[src/rtl/mem_port_ctrl.sv]
// mem_port_ctrl
//   Byte-addressed request/response front end for the even/odd byte-bank
//   memory. Splits 8/16-bit accesses into per-bank word accesses, absorbs the
//   one-cycle synchronous read latency and returns little-endian data through a
//   single registered response slot with valid/ready backpressure.
//
//   Build option: MEM_PORT_UNALIGNED_EN
//     defined   - wide access at an odd address uses both banks in one access
//                 (odd bank = low byte, even bank word+1 = high byte).
//     undefined - wide access at an odd address touches no memory and returns
//                 rsp_err=1, rsp_rdata=0.
//
//   Ports
//     clk, rst_n                       clock, async active-low reset
//     req_valid/ready/addr/write/wide/wdata   request channel
//     rsp_valid/ready/rdata/err        response channel
//     read_addr_even/odd, read_data_even/odd  bank read ports (1-cycle latency)
//     write_addr/data/en_even/odd      bank write ports
//
//   state | meaning
//   ------+-----------------------------------------------------------
//   IDLE  | waiting for a request; read addresses hold their last value
//   RD    | bank data valid, moving it into the response slot
//   WR    | write strobe cycle (first cycle only), then post response
module mem_port_ctrl (
   input  logic        clk,
   input  logic        rst_n,
   input  logic        req_valid,
   output logic        req_ready,
   input  logic [15:0] req_addr,
   input  logic        req_write,
   input  logic        req_wide,
   input  logic [15:0] req_wdata,
   output logic        rsp_valid,
   input  logic        rsp_ready,
   output logic [15:0] rsp_rdata,
   output logic        rsp_err,
   output logic [14:0] read_addr_even,
   output logic [14:0] read_addr_odd,
   input  logic [7:0]  read_data_even,
   input  logic [7:0]  read_data_odd,
   output logic [14:0] write_addr_even,
   output logic [7:0]  write_data_even,
   output logic        write_en_even,
   output logic [14:0] write_addr_odd,
   output logic [7:0]  write_data_odd,
   output logic        write_en_odd
);

   localparam logic [1:0] IDLE = 2'd0;
   localparam logic [1:0] RD   = 2'd1;
   localparam logic [1:0] WR   = 2'd2;

   logic [1:0]  state;
   logic        ready_en;
   logic [14:0] rd_addr_even_q, rd_addr_odd_q;
   logic        lat_wide, lat_a0;
   logic        we_even_q, we_odd_q, wr_first, err_q;

   logic        slot_free, accept, accept_rd, misalign_err;
   logic [15:0] hi_addr;
   logic [14:0] addr_even_nxt, addr_odd_nxt;
   logic [7:0]  byte_lo, byte_hi;
   logic [15:0] rdata_nxt;

   assign slot_free = !rsp_valid || rsp_ready;
   // ready_en keeps req_ready low until the first edge after reset release
   assign req_ready = ready_en && (state == IDLE) && slot_free;
   assign accept    = req_valid && req_ready;

`ifdef MEM_PORT_UNALIGNED_EN
   assign misalign_err = 1'b0;
`else
   assign misalign_err = req_wide && req_addr[0];
`endif

   assign accept_rd = accept && !req_write && !misalign_err;

   // High byte lives at addr+1 (wraps at 0xFFFF). For aligned wide accesses
   // this is the same word as the low byte; for odd ones it is the next even word.
   assign hi_addr       = req_addr + 16'd1;
   assign addr_even_nxt = req_wide ? hi_addr[15:1] : req_addr[15:1];
   assign addr_odd_nxt  = req_addr[15:1];

   // Read address goes out in the acceptance cycle so data lands in RD.
   assign read_addr_even = accept_rd ? addr_even_nxt : rd_addr_even_q;
   assign read_addr_odd  = accept_rd ? addr_odd_nxt  : rd_addr_odd_q;

   assign byte_lo   = lat_a0 ? read_data_odd  : read_data_even;
   assign byte_hi   = lat_a0 ? read_data_even : read_data_odd;
   assign rdata_nxt = lat_wide ? {byte_hi, byte_lo} : {8'h00, byte_lo};

   assign write_en_even = (state == WR) && wr_first && we_even_q;
   assign write_en_odd  = (state == WR) && wr_first && we_odd_q;

   always_ff @(posedge clk or negedge rst_n) begin
      if (!rst_n) begin
         state           <= IDLE;
         ready_en        <= 1'b0;
         rd_addr_even_q  <= '0;
         rd_addr_odd_q   <= '0;
         lat_wide        <= 1'b0;
         lat_a0          <= 1'b0;
         we_even_q       <= 1'b0;
         we_odd_q        <= 1'b0;
         wr_first        <= 1'b0;
         err_q           <= 1'b0;
         write_addr_even <= '0;
         write_addr_odd  <= '0;
         write_data_even <= '0;
         write_data_odd  <= '0;
         rsp_valid       <= 1'b0;
         rsp_rdata       <= '0;
         rsp_err         <= 1'b0;
      end else begin
         ready_en <= 1'b1;
         // Consumption frees the slot; a capture below in the same edge reloads it.
         if (rsp_valid && rsp_ready)
            rsp_valid <= 1'b0;

         case (state)
            IDLE: begin
               if (accept_rd) begin
                  state          <= RD;
                  rd_addr_even_q <= addr_even_nxt;
                  rd_addr_odd_q  <= addr_odd_nxt;
                  lat_wide       <= req_wide;
                  lat_a0         <= req_addr[0];
               end else if (accept) begin
                  // Writes and rejected misaligned accesses share the WR path.
                  state           <= WR;
                  wr_first        <= 1'b1;
                  err_q           <= misalign_err;
                  we_even_q       <= req_write && !misalign_err &&
                                     (!req_addr[0] || req_wide);
                  we_odd_q        <= req_write && !misalign_err &&
                                     (req_addr[0] || req_wide);
                  write_addr_even <= addr_even_nxt;
                  write_addr_odd  <= addr_odd_nxt;
                  write_data_even <= req_addr[0] ? req_wdata[15:8] : req_wdata[7:0];
                  write_data_odd  <= req_addr[0] ? req_wdata[7:0]  : req_wdata[15:8];
               end
            end
            RD: begin
               if (slot_free) begin
                  state     <= IDLE;
                  rsp_valid <= 1'b1;
                  rsp_rdata <= rdata_nxt;
                  rsp_err   <= 1'b0;
               end
            end
            WR: begin
               wr_first <= 1'b0;
               if (slot_free) begin
                  state     <= IDLE;
                  rsp_valid <= 1'b1;
                  rsp_rdata <= '0;
                  rsp_err   <= err_q;
               end
            end
            default: state <= IDLE;
         endcase
      end
   end

endmodule

[config.mk]
export PLATFORM = asap7
export DESIGN_NAME = mem_port_ctrl
export DESIGN_NICKNAME = d
export VERILOG_FILES = /design/src/rtl/mem_port_ctrl.sv
export SDC_FILE = /design/constraint.sdc
export NUM_CORES = 1
export LEC_CHECK = 0
export BUFFER_PORTS_ARGS = -buffer_cell BUFx2_ASAP7_75t_R
export CORE_ASPECT_RATIO = 1.1
export CORE_MARGIN = 1
export CORE_UTILIZATION = 40
export CORNER = BC
export CTS_CLUSTER_SIZE = 20
export DETAILED_ROUTE_END_ITERATION = 16
export MAX_ROUTING_LAYER = M5
export PLACE_DENSITY = 0.74
export SYNTH_ARGS = -nofsm -noshare
export SYNTH_HDL_FRONTEND = slang
export SYNTH_SLANG_ARGS = --single-unit
export TNS_END_PERCENT = 5
[constraint.sdc]
# times in ps, capacitances in fF
create_clock -name clk -period 240 [get_ports clk]
set_clock_uncertainty 5 [all_clocks]
set_input_delay 36 -clock clk [delete_from_list [all_inputs] [get_ports clk]]
set_output_delay 36 -clock clk [all_outputs]
set_load 3 [all_outputs]
==> summary.txt, run 1 <==
Outcome
  – Status: finished, violations left
  – Failing checks: negative setup slack

Worst setup path
  – Crit. End Element: output port
  – Worst endpoint required time: 199 ps
  – Setup CP Type: reg -> out
  – CP startpoint kind: flip-flop
  – WP data arrival: 232 ps
  – Crit-path max FO: 12

Power and ir drop
  – Combinational group share of total power: 44.3%
  – Sequential power share: 40.5%
  – Switch share: 37.5%
  – Power, Total: 2630 µW
  – PwrDens: 24500 nW/µm²
  – Internal power: 1640 µW
  – VDD IR max: 4.85 mV
  – Leakage: 0.0578 µW
  – Clock power share: 15.1%
  – Switching Power: 987 µW

Final layout
  – Final-stage net count: 911
  – Diode count: 0
  – Area Overhead vs Synth: 33.1%
  – Ratio of cells with drive above 1 in the final layout: 43.9%

Timing
  – Max Fclk: 3660 MHz
  – Setup TNS Final: -940 ps
  – Period utilisation layout: 114%
  – RSZ-0062 raised after global routing: true
  – Final hold violations: 0
  – Tmin final: 273 ps
  – Final slew viol count: 0
  – Actual slew at the worst max-slew pin: 106 ps
  – # setup viols final: 30
  – Final Worst Setup Slack: -33.3 ps
  – Max_slew headroom: 66.9%

Synthesis
  – Fraction of registers with async set/reset: 100%
  – Mean Syn Cell Area: 0.147 µm²
  – Synth Flop Type: DFFASRHQNx1
  – Synth Cell Area: 80.6 µm²
  – Post-Syn Instances: 548
  – Netlist cell types: 32
  – Ys Warns: 1
  – Number of synthesized register bits: 103
  – Register area share after synthesis: 48.5%

Global routing
  – Pin count of the biggest net entering global routing: 35
  – Total track usage: 10.7%
  – Vias in the first global route: 5525
  – First-pass GRT wire length: 2790 µm
  – GRT overflow: 0

Die
  – Die W: 15.5 µm
  – # rows: 54
  – Area of the die: 262 µm²
  – Core ar.: 197 µm²
  – Starting Density: 40.9%
  – IO Count: 151
  – Die Y-Extent: 16.9 µm

Routing
  – Vias post-DR: 6026
  – Avg WL per Cell: 1.84 µm
  – Routed M3 length: 840 µm
  – 1st-iter DRT viols: 109
  – Initial DRT Pass Iterations: 4
  – WL M4: 187 µm
  – M2 Routed Length: 672 µm
  – Post-route DRC: 0
  – Top Metal Used: M5
  – Number of vias per cell: 6.21
  – Routed wire length: 1780 µm
  – Routed Antenna Nets: 0

Clock network
  – CTS H-tree lvls: 3
  – Clock buffer depth: 2
  – Clock Sinks: 103
  – CTS tree: built
  – Worst-Skew Late Latency: 49 ps
  – Reg clk slew, reported paths: 24 ps
  – Number of CTS-inserted buffers: 9
  – Clk root buf: BUFx4

Placement
  – Placed wire-length estimate: 1310 µm
  – Pre-CTS setup slack: 5.90 ps
  – Gpl congestion: 0.621
  – IO buf count: 150

Run
  – Max-cap violations: 0

Worst hold path
  – Hold/Removal Path Class: in -> async
## final timing paths
path | startpoint | to | slack [ps] | depth (start not counted)
max | state[0]$_DFFE_PN0P_ | read_addr_odd[2] | -33 | 7
min | rst_n | rd_addr_odd_q[13]$_DFFE_PN0P_ | 2 | 2
max reg2reg | state[0]$_DFFE_PN0P_ | write_addr_even[8]$_DFFE_PN0P_ | 34 | 7
min reg2reg | rsp_rdata[10]$_DFFE_PN0P_ | rsp_rdata[10]$_DFFE_PN0P_ | 33 | 1
max in group asynchronous | rst_n | write_data_odd[1]$_DFFE_PN0P_ | 161 | 3
min in group clk | read_data_even[6] | rsp_rdata[14]$_DFFE_PN0P_ | 3 | 4
## timing repair
action / CTS / global route
setup endpoints to repair: 30 / 30
hold endpoints to repair: 23 / 0
gates cloned: 3 / 0
gates resized for setup: 46 / 4
setup buffers: 34 / 16
hold buffers: 3 / 0
pin swaps: 12 / 7
## area by class of cell
class	instances	area [µm²]
clock buffer	12	1.46
tap	108	3.15
inverter	77	3.37
sequential	103	39.0
clock inverter	4	0.831
timing repair buffer	227	20.1
multi-input combinational	335	34.8
tie	104	4.55
fill	1010	89.5
## layer usage
layer	up-vias	global-route usage [%]
M1	2290	-
M2	3292	18.8
M3	356	15.7
M4	88	2.96
M5	0	3.04
M6	0	-
M7	-	-
## through the flow
stage          cell area [µm²]  util, %  hold WS, ps  instances
2_1_floorplan             85.1        -         14.1        651
4_1_cts                    106     53.7        0.242        954
3_5_place_dp              98.2     49.9         33.0        898
5_1_grt                    107     54.5        0.296        970
3_3_place_gp              98.2     49.9         32.9        898
6_report                   107     54.5         2.26        970
## power groups by stage
stage                     Combinational, µW  Clock, µW  Sequential (µW)
after global placement                 1100          0             1080
after global routing                   1220        421             1080
final                                  1170        398             1070
after CTS                              1170        405             1070
after detailed placement               1110          0             1080
after floorplan                         769          0             1070
## synth_stat cells (5+ instances only)
cell type    count  area, µm²
AND2x2          53       4.64
AND3x1          17       1.49
AND4x1           5      0.510
AO21x1          53       4.64
AOI21x1         15       1.75
BUFx2           17       1.24
BUFx3            5      0.437
BUFx6f           7       1.02
DFFASRHQNx1    103       39.0
INVx1           77       3.37
NAND2x1         15       1.31
NAND2x2         14       2.04
NOR2x1          10      0.875
OA21x2          34       3.47
OAI21x1         69       8.05
OR2x2           18       1.57
OR3x1           10      0.875
XOR2x2           7       1.12
## placed cells by master (no fill, tap or decap), types with 15 or more instances in the layout
cell | netlist | layout
AND2x2 | 53 | 53
AND3x1 | 17 | 17
AO21x1 | 53 | 53
AOI21x1 | 15 | 15
BUFx2 | 17 | 125
BUFx3 | 5 | 78
BUFx6f | 7 | 15
DFFASRHQNx1 | 103 | 103
INVx1 | 77 | 77
NAND2x1 | 15 | 15
OA21x2 | 34 | 34
OAI21x1 | 69 | 69
OR2x2 | 18 | 18
TIEHIx1 | 1 | 104
## cell families after synthesis
family / share of synthesized area (%)
compound gates: 23.7
simple gates: 17.7
buf+inv: 8.32
flops: 48.5
xor+xnor: 1.81
other cells: 0.0543
## worst max-delay path, cell delays in order (launching register included)
cell and delay, ps:
DFFASRHQNx1 45, OA211x2 25, AND4x2 35, BUFx6f 18, BUFx12f 15, BUFx3 16, OAI21x1 7, BUFx3 16
## state kept, by name, indices dropped and copies added (netlist names)
signal           flops
rd_addr_even_q      15
lat_wide             1
rsp_valid            1
write_addr_odd      15
write_data_odd       8
write_data_even      8
state                2
we_odd_q             1
ready_en             1
write_addr_even     15
rsp_rdata           16
rsp_err              1
lat_a0               1
wr_first             1
rd_addr_odd_q       15
err_q                1
we_even_q            1
(Power assumes the default switching activity.)
==> run 2, diff against run 1 <==
- ABC_AREA: not set -> 1
- CORE_ASPECT_RATIO: 1.1 -> not set
==> summary.txt, run 2 <==
Worst setup path
  – Worst endpoint required time: 199 ps (about the same)
  – Crit. End Element: output port
  – Setup CP Type: reg -> out
  – WP data arrival: 234 ps (+2 ps)
  – Crit-path max FO: 24 (+12)
  – CP startpoint kind: flip-flop
  – R2r setup slk: 13 ps (-21 ps)

Power and ir drop
  – Sequential power share: 39.4% (-1.1 points)
  – Switching Power: 955 µW (-3.3%)
  – Power, Total: 2480 µW (-5.7%)
  – PwrDens: 24200 nW/µm² (-1.4%)
  – Leakage: 0.0480 µW (-17%)
  – Switch share: 38.5% (+0.96 points)
  – VDD IR max: 6.44 mV (+33%)
  – Combinational group share of total power: 45.3% (+1.0 points)
  – Clock power share: 15.3% (+0.2 points)
  – Internal power: 1530 µW (-7.1%)

Synthesis
  – Most frequent cell after synthesis: AO21x1
  – Simple-Gate Fraction of Synth Area: 20.0% (+2.3 points)
  – Synth top cells by count: 145 x AO21x1, 124 x INVx1, 103 x DFFASRHQNx1, 65 x NOR2x1, 46 x AND2x2
  – Synth Cell Area: 80.5 µm² (about the same)
  – Fraction of registers with async set/reset: 100% (unchanged)
  – Xor-xnor portion of the synthesized cell area: 1.39% (-0.41 points)
  – Post-Syn Instances: 609 (+11%)
  – Ranking of synthesized cells by area: DFFASRHQNx1 48%, AO21x1 16%, NOR2x1 7.1%
  – Number of synthesized register bits: 103 (unchanged)
  – Ys Warns: 1 (unchanged)
  – Mean Syn Cell Area: 0.132 µm² (-10%)
  – Synth Flop Type: DFFASRHQNx1
  – Largest family of logic cells by synthesized area: compound AO/OA/AOI/OAI gates
  – Netlist cell types: 26 (-19%)
  – Top-area cell type share of the netlist area: 48.5% (about the same)
  – Adder-cell share of the synthesized area: 0% (unchanged)
  – Yosys top cell by area: DFFASRHQNx1
  – Compound-Gate Fraction of Synth Area: 20.3% (-3.3 points)
  – Register area share after synthesis: 48.5% (about the same)

Global routing
  – GRT overflow: 0 (unchanged)
  – Total track usage: 10.6% (-0.084 points)
  – Vias in the first global route: 5631 (+1.9%)
  – Pin count of the biggest net entering global routing: 39 (+11%)
  – First-pass GRT wire length: 2750 µm (-1.5%)

Timing
  – Final Worst Setup Slack: -35.2 ps (-1.88 ps)
  – Actual slew at the worst max-slew pin: 79.4 ps (-26.4 ps)
  – Max Fclk: 3630 MHz (-0.68%)
  – Final hold violations: 0 (unchanged)
  – Max_slew headroom: 75.2% (+8.2 points)
  – Tmin final: 275 ps (+1.88 ps)
  – Period utilisation layout: 115% (+0.78 points)
  – Final slew viol count: 0 (unchanged)
  – Hold Slack: 1.76 ps (-0.503 ps)
  – # setup viols final: 30 (unchanged)
  – RSZ-0062 raised after global routing: true

Routing
  – Initial DRT Pass Iterations: 4 (unchanged)
  – Top Metal Used: M5
  – Routed wire length: 1750 µm (-1.9%)
  – Routed M3 length: 845 µm (+0.60%)
  – WL M4: 174 µm (-7.0%)
  – Number of vias per cell: 5.97 (-4.0%)
  – 1st-iter DRT viols: 135 (+24%)
  – Avg WL per Cell: 1.76 µm (-4.4%)
  – M2 Routed Length: 648 µm (-3.6%)
  – Post-route DRC: 0 (unchanged)
  – Routed Antenna Nets: 0 (unchanged)
  – Vias post-DR: 5936 (-1.5%)

Die
  – Core ar.: 199 µm² (+0.92%)
  – Die W: 16.2 µm (+4.2%)
  – Area of the die: 262 µm² (-0.10%)
  – Starting Density: 40.5% (-0.41 points)
  – Die Y-Extent: 16.2 µm (-4.1%)
  – # rows: 52 (-3.7%)
  – IO Count: 151 (unchanged)

Clock network
  – Clock Sinks: 103 (unchanged)
  – Worst-Skew Late Latency: 50 ps (+2 ps)
  – CTS tree: built
  – CTS H-tree lvls: 3 (unchanged)
  – Reg clk slew, reported paths: 24 ps (about the same)
  – Number of CTS-inserted buffers: 9 (unchanged)
  – Clock buffer depth: 2 (unchanged)
  – Clk root buf: BUFx4

Final layout
  – Most frequent cells in the layout: 166 x BUFx2, 145 x AO21x1, 124 x INVx1
  – Final-stage net count: 940 (+3.2%)
  – Biggest register: rsp_rdata
  – Diode count: 0 (unchanged)
  – Final Instance Count excl. Fillers: 995 (+2.6%)
  – Post-layout util: 51.7% (-2.9 points)
  – Area Overhead vs Synth: 27.5%
  – Most common cell after layout, fill and taps aside: BUFx2
  – Ratio of cells with drive above 1 in the final layout: 32.1% (-12 points)
  – Largest register FFs: 16 (unchanged)

Outcome
  – Status: finished, violations left
  – Failing checks: negative setup slack

Placement
  – Placed insts: 960 (+6.9%)
  – Gpl congestion: 0.605 (-2.6%)
  – Pre-CTS setup slack: 14.6 ps (+8.67 ps)
  – Placed wire-length estimate: 1360 µm (+3.7%)
  – IO buf count: 150 (unchanged)

Run
  – Max-cap violations: 0 (unchanged)

Worst hold path
  – Hold/Removal Path Class: in -> reg
run 2: area by class of cell:
class	count	area, µm²
sequential	103	39.0
inverter	127	5.60
multi-input combinational	353	33.6
clock buffer	10	1.15
timing repair buffer	188	14.6
tap	104	3.03
clock inverter	6	1.02
fill	1094	96.0
tie	104	4.55
run 2: worst paths after layout:
kind	start	to	depth (start not counted)
min reg2reg	err_q$_DFFE_PN0P_	err_q$_DFFE_PN0P_	1
min in group asynchronous	rst_n	lat_a0$_DFFE_PN0P_	3
max in group asynchronous	rst_n	rd_addr_odd_q[10]$_DFFE_PN0P_	3
min	rsp_ready	rsp_valid$_DFF_PN0_	4
max	state[1]$_DFFE_PN0P_	read_addr_even[13]	8
max reg2reg	state[1]$_DFFE_PN0P_	write_addr_even[11]$_DFFE_PN0P_	8
run 2: per-stage QoR:
step | TNS, ps | instance area [µm²]
2_1_floorplan | 0 | 85.0
3_3_place_gp | 0 | 98.8
3_5_place_dp | 0 | 98.8
4_1_cts | -1029 | 102
5_1_grt | -1297 | 103
6_report | -1000 | 103
run 2: worst max-delay path, cell delays in order (launching register included):
cell         delay [ps]
DFFASRHQNx1          48
NAND2x1              18
NOR2x2               12
NAND3x2              15
NOR2x2               16
INVx2                13
BUFx6f               21
AO21x1               18
BUFx2                17
run 2: routing by layer:
| metal | up-vias | global-route usage (%) |
|---|---|---|
| M1 | 2334 | - |
| M2 | 3162 | 18.4 |
| M5 | 0 | 3.12 |
| M3 | 355 | 16.1 |
| M7 | - | - |
| M6 | 0 | - |
| M4 | 85 | 2.38 |
run 2: cell families (layout without fill, tap and decap cells):
group | count (synthesis) | count (layout)
AO/OA/AOI/OAI | 178 | 178
XOR/XNOR | 7 | 7
buffers and inverters | 152 | 331
flip-flops | 103 | 103
other | 1 | 104
AND/OR/NAND/NOR | 168 | 168
run 2: repair_timing:
action,CTS,global route
hold endpoints to repair,30,0
setup buffers,2,1
hold buffers,16,0
setup endpoints to repair,30,30
resized for setup,2,2
pin swaps,1,3
run 2: power by group through the flow:
stage               clock network (µW)  logic [µW]  registers (µW)
floorplan                            0         794             981
global placement                     0        1110             994
detailed placement                   0        1120             996
CTS                                387        1130             979
global route                       402        1180             990
finish                             380        1120             977
==> run 3, diff against run 2 <==
- CORE_MARGIN: 1 -> 1.2
- CORE_UTILIZATION: 40 -> 45
- PLACE_DENSITY: 0.74 -> 0.8
==> summary.txt, run 3 (synthesized netlist as in run 2, its figures left out) <==
Final layout
  – Most frequent cells in the layout: 166 x BUFx2, 145 x AO21x1, 124 x INVx1
  – Fillers: 914 (-16%)
  – Post-layout util: 59.2% (+7.5 points)
  – Multi-input gate area: 33.6 µm² (unchanged)
  – Ratio of cells with drive above 1 in the final layout: 31.9% (-0.23 points)
  – Final-stage net count: 937 (-0.32%)
  – Largest register FFs: 16 (unchanged)
  – Most common cell after layout, fill and taps aside: BUFx2
  – Diode count: 0 (unchanged)
  – Biggest register: rsp_rdata
  – FF/Latch Area: 39.0 µm² (unchanged)
  – Area Overhead vs Synth: 26.6%

Timing
  – Hold Slack: 4.33 ps (+2.58 ps)
  – Final Worst Setup Slack: -31.6 ps (+3.61 ps)
  – Period utilisation layout: 113% (-1.5 points)
  – Actual slew at the worst max-slew pin: 138 ps (+58.4 ps)
  – Tmin final: 272 ps (-3.61 ps)
  – RSZ-0062 raised after global routing: true
  – Final slew viol count: 0 (unchanged)
  – # setup viols final: 30 (unchanged)
  – Max Fclk: 3680 MHz (+1.3%)
  – Max_slew headroom: 56.9% (-18 points)
  – Final hold violations: 0 (unchanged)

Power and ir drop
  – Power, Total: 2480 µW (-0.13%)
  – Leakage: 0.0477 µW (-0.60%)
  – PwrDens: 24300 nW/µm² (+0.54%)
  – VDD IR max: 5.34 mV (-17%)

Clock network
  – CTS tree: built
  – CTS H-tree lvls: 3 (unchanged)
  – Clk root buf: BUFx4
  – Number of CTS-inserted buffers: 9 (unchanged)
  – Reg clk slew, reported paths: 23 ps (about the same)
  – Clock buffer depth: 2 (unchanged)
  – Clock Sinks: 103 (unchanged)
  – Worst-Skew Late Latency: 50 ps (about the same)

Worst setup path
  – Crit-path max FO: 8 (-67%)
  – Worst path top cell family by delay: simple AND/OR/NAND/NOR gates
  – R2r setup slk: 20 ps (+7 ps)
  – CP Buf/Inv Count: 2 (-1)
  – Worst path max stage delay: 47 ps (about the same)
  – Most used cell, CP: NOR2x2
  – R2r endpoint: write_data_odd[2]$_DFFE_PN0P_
  – Crit. End Element: output port
  – CP Cell Sequence: NAND2x1 > NOR2x2 > NAND3x2 > NOR2x2 > BUFx6f > AND2x2 > AO21x1 > BUFx2
  – Worst Reg-to-Reg Cells: 8 (unchanged)
  – CP max-delay cell: DFFASRHQNx1
  – Setup CP Type: reg -> out
  – WP data arrival: 231 ps (-4 ps)
  – CP startpoint kind: flip-flop
  – R2r startpoint: state[0]$_DFFE_PN0P_
  – Worst endpoint required time: 199 ps (about the same)

Routing
  – Avg WL per Cell: 1.74 µm (-1.3%)
  – Post-route DRC: 0 (unchanged)
  – 1st-iter DRT viols: 122 (-9.6%)
  – Routed wire length: 1710 µm (-2.3%)
  – Initial DRT Pass Iterations: 4 (unchanged)
  – Number of vias per cell: 6.01 (+0.79%)
  – Vias post-DR: 5917 (-0.32%)
  – Routed Antenna Nets: 0 (unchanged)

Outcome
  – Failing checks: negative setup slack
  – Status: finished, violations left

Global routing
  – GRT overflow: 0 (unchanged)
  – Vias in the first global route: 5465 (-2.9%)
  – Pin count of the biggest net entering global routing: 36 (-7.7%)
  – First-pass GRT wire length: 2690 µm (-2.4%)
  – Total track usage: 10.9% (+0.28 points)

Die
  – Die Y-Extent: 15.8 µm (-2.5%)
  – # rows: 48 (-7.7%)
  – Core ar.: 172 µm² (-13%)
  – Area of the die: 249 µm² (-5.0%)
  – Die W: 15.8 µm (-2.5%)
  – Starting Density: 46.8% (+6.2 points)
  – IO Count: 151 (unchanged)

Worst hold path
  – Hold/Removal Path Class: in -> reg
  – WHS Path Cells: 3 (-1)
  – Min-Delay Endpoint: write_data_even[3]$_DFFE_PN0P_
  – Worst Hold Launch: req_wdata[3]

Placement
  – Pre-CTS setup slack: 13.3 ps (-1.31 ps)
  – Placed wire-length estimate: 1330 µm (-2.1%)
  – Gpl congestion: 0.601 (-0.74%)
  – IO buf count: 150 (unchanged)

Run
  – Max-cap violations: 0 (unchanged)
## run 3: changes by cell type in the layout (fill, tap and decap cells not counted)
cell and delta:
INVx5 +1, CKINVDCx5p33 -1, BUFx4f +1, BUFx3 -4
## run 3: area by class of cell
cell class | instances | area share [%]
repair buffers | 185 | 14.1
tie cells | 104 | 4.46
clock inverters | 6 | 0.787
inverters | 127 | 5.49
multi-input cells | 353 | 33.0
well taps | 96 | 2.75
flip-flops and latches | 103 | 38.3
clock buffers | 10 | 1.13
## run 3: worst max path at each step
stage | from | endpoint | slack [ps] | cells past startpoint
global route | state[0]$_DFFE_PN0P_ | read_addr_odd[7] | -41 | 8
finish | state[0]$_DFFE_PN0P_ | read_addr_odd[10] | -32 | 8
detailed placement | rsp_ready | read_addr_odd[10] | 13 | 9
CTS | state[1]$_DFFE_PN0P_ | read_addr_odd[10] | -35 | 8
global placement | rsp_ready | read_addr_odd[11] | 16 | 9
floorplan | state[0]$_DFFE_PN0P_ | read_addr_even[10] | 21 | 7
## run 3: report_power, final
group          leakage [µW]  switching, µW  total [µW]  internal, µW
clock               0.00138            239         377           139
sequential           0.0117            118         979           861
combinational        0.0347            597        1120           525
## run 3: through the flow
step	cell area [µm²]	setup TNS, ps	instances
final	102	-902	984
after global routing	102	-1205	984
after CTS	102	-1001	982
after detailed placement	98.4	0	949
after global placement	98.4	0	949
after floorplan	85.0	0	712
## run 3: metal layers
| metal | track usage (%) | up-vias | part of all wire [%] | wire (µm) |
|---|---|---|---|---|
| M1 | - | 2328 | - | - |
| M2 | 19.2 | 3158 | 38 | 644 |
| M3 | 16.5 | 334 | 47 | 805 |
| M4 | 1.92 | 97 | 9.3 | 159 |
| M5 | 3.53 | 0 | 5.9 | 100 |
| M6 | - | 0 | 0 | 0 |
| M7 | - | - | 0 | 0 |
## run 3: tightest hold or removal path: cells and delay by family
family	cells	cell delay [ps]
AOI/OAI and AO/OA	2	26
buffers and inverters	1	11
## run 3: repair_timing
action / in CTS / in global routing
setup endpoints to repair: 30 / 30
resized for setup: 3 / 0
cloned: 1 / 0
endpoints found under the hold margin: 24 / 1
pin swaps: 2 / 2
hold buffers: 15 / 1
setup buffers: 1 / 1
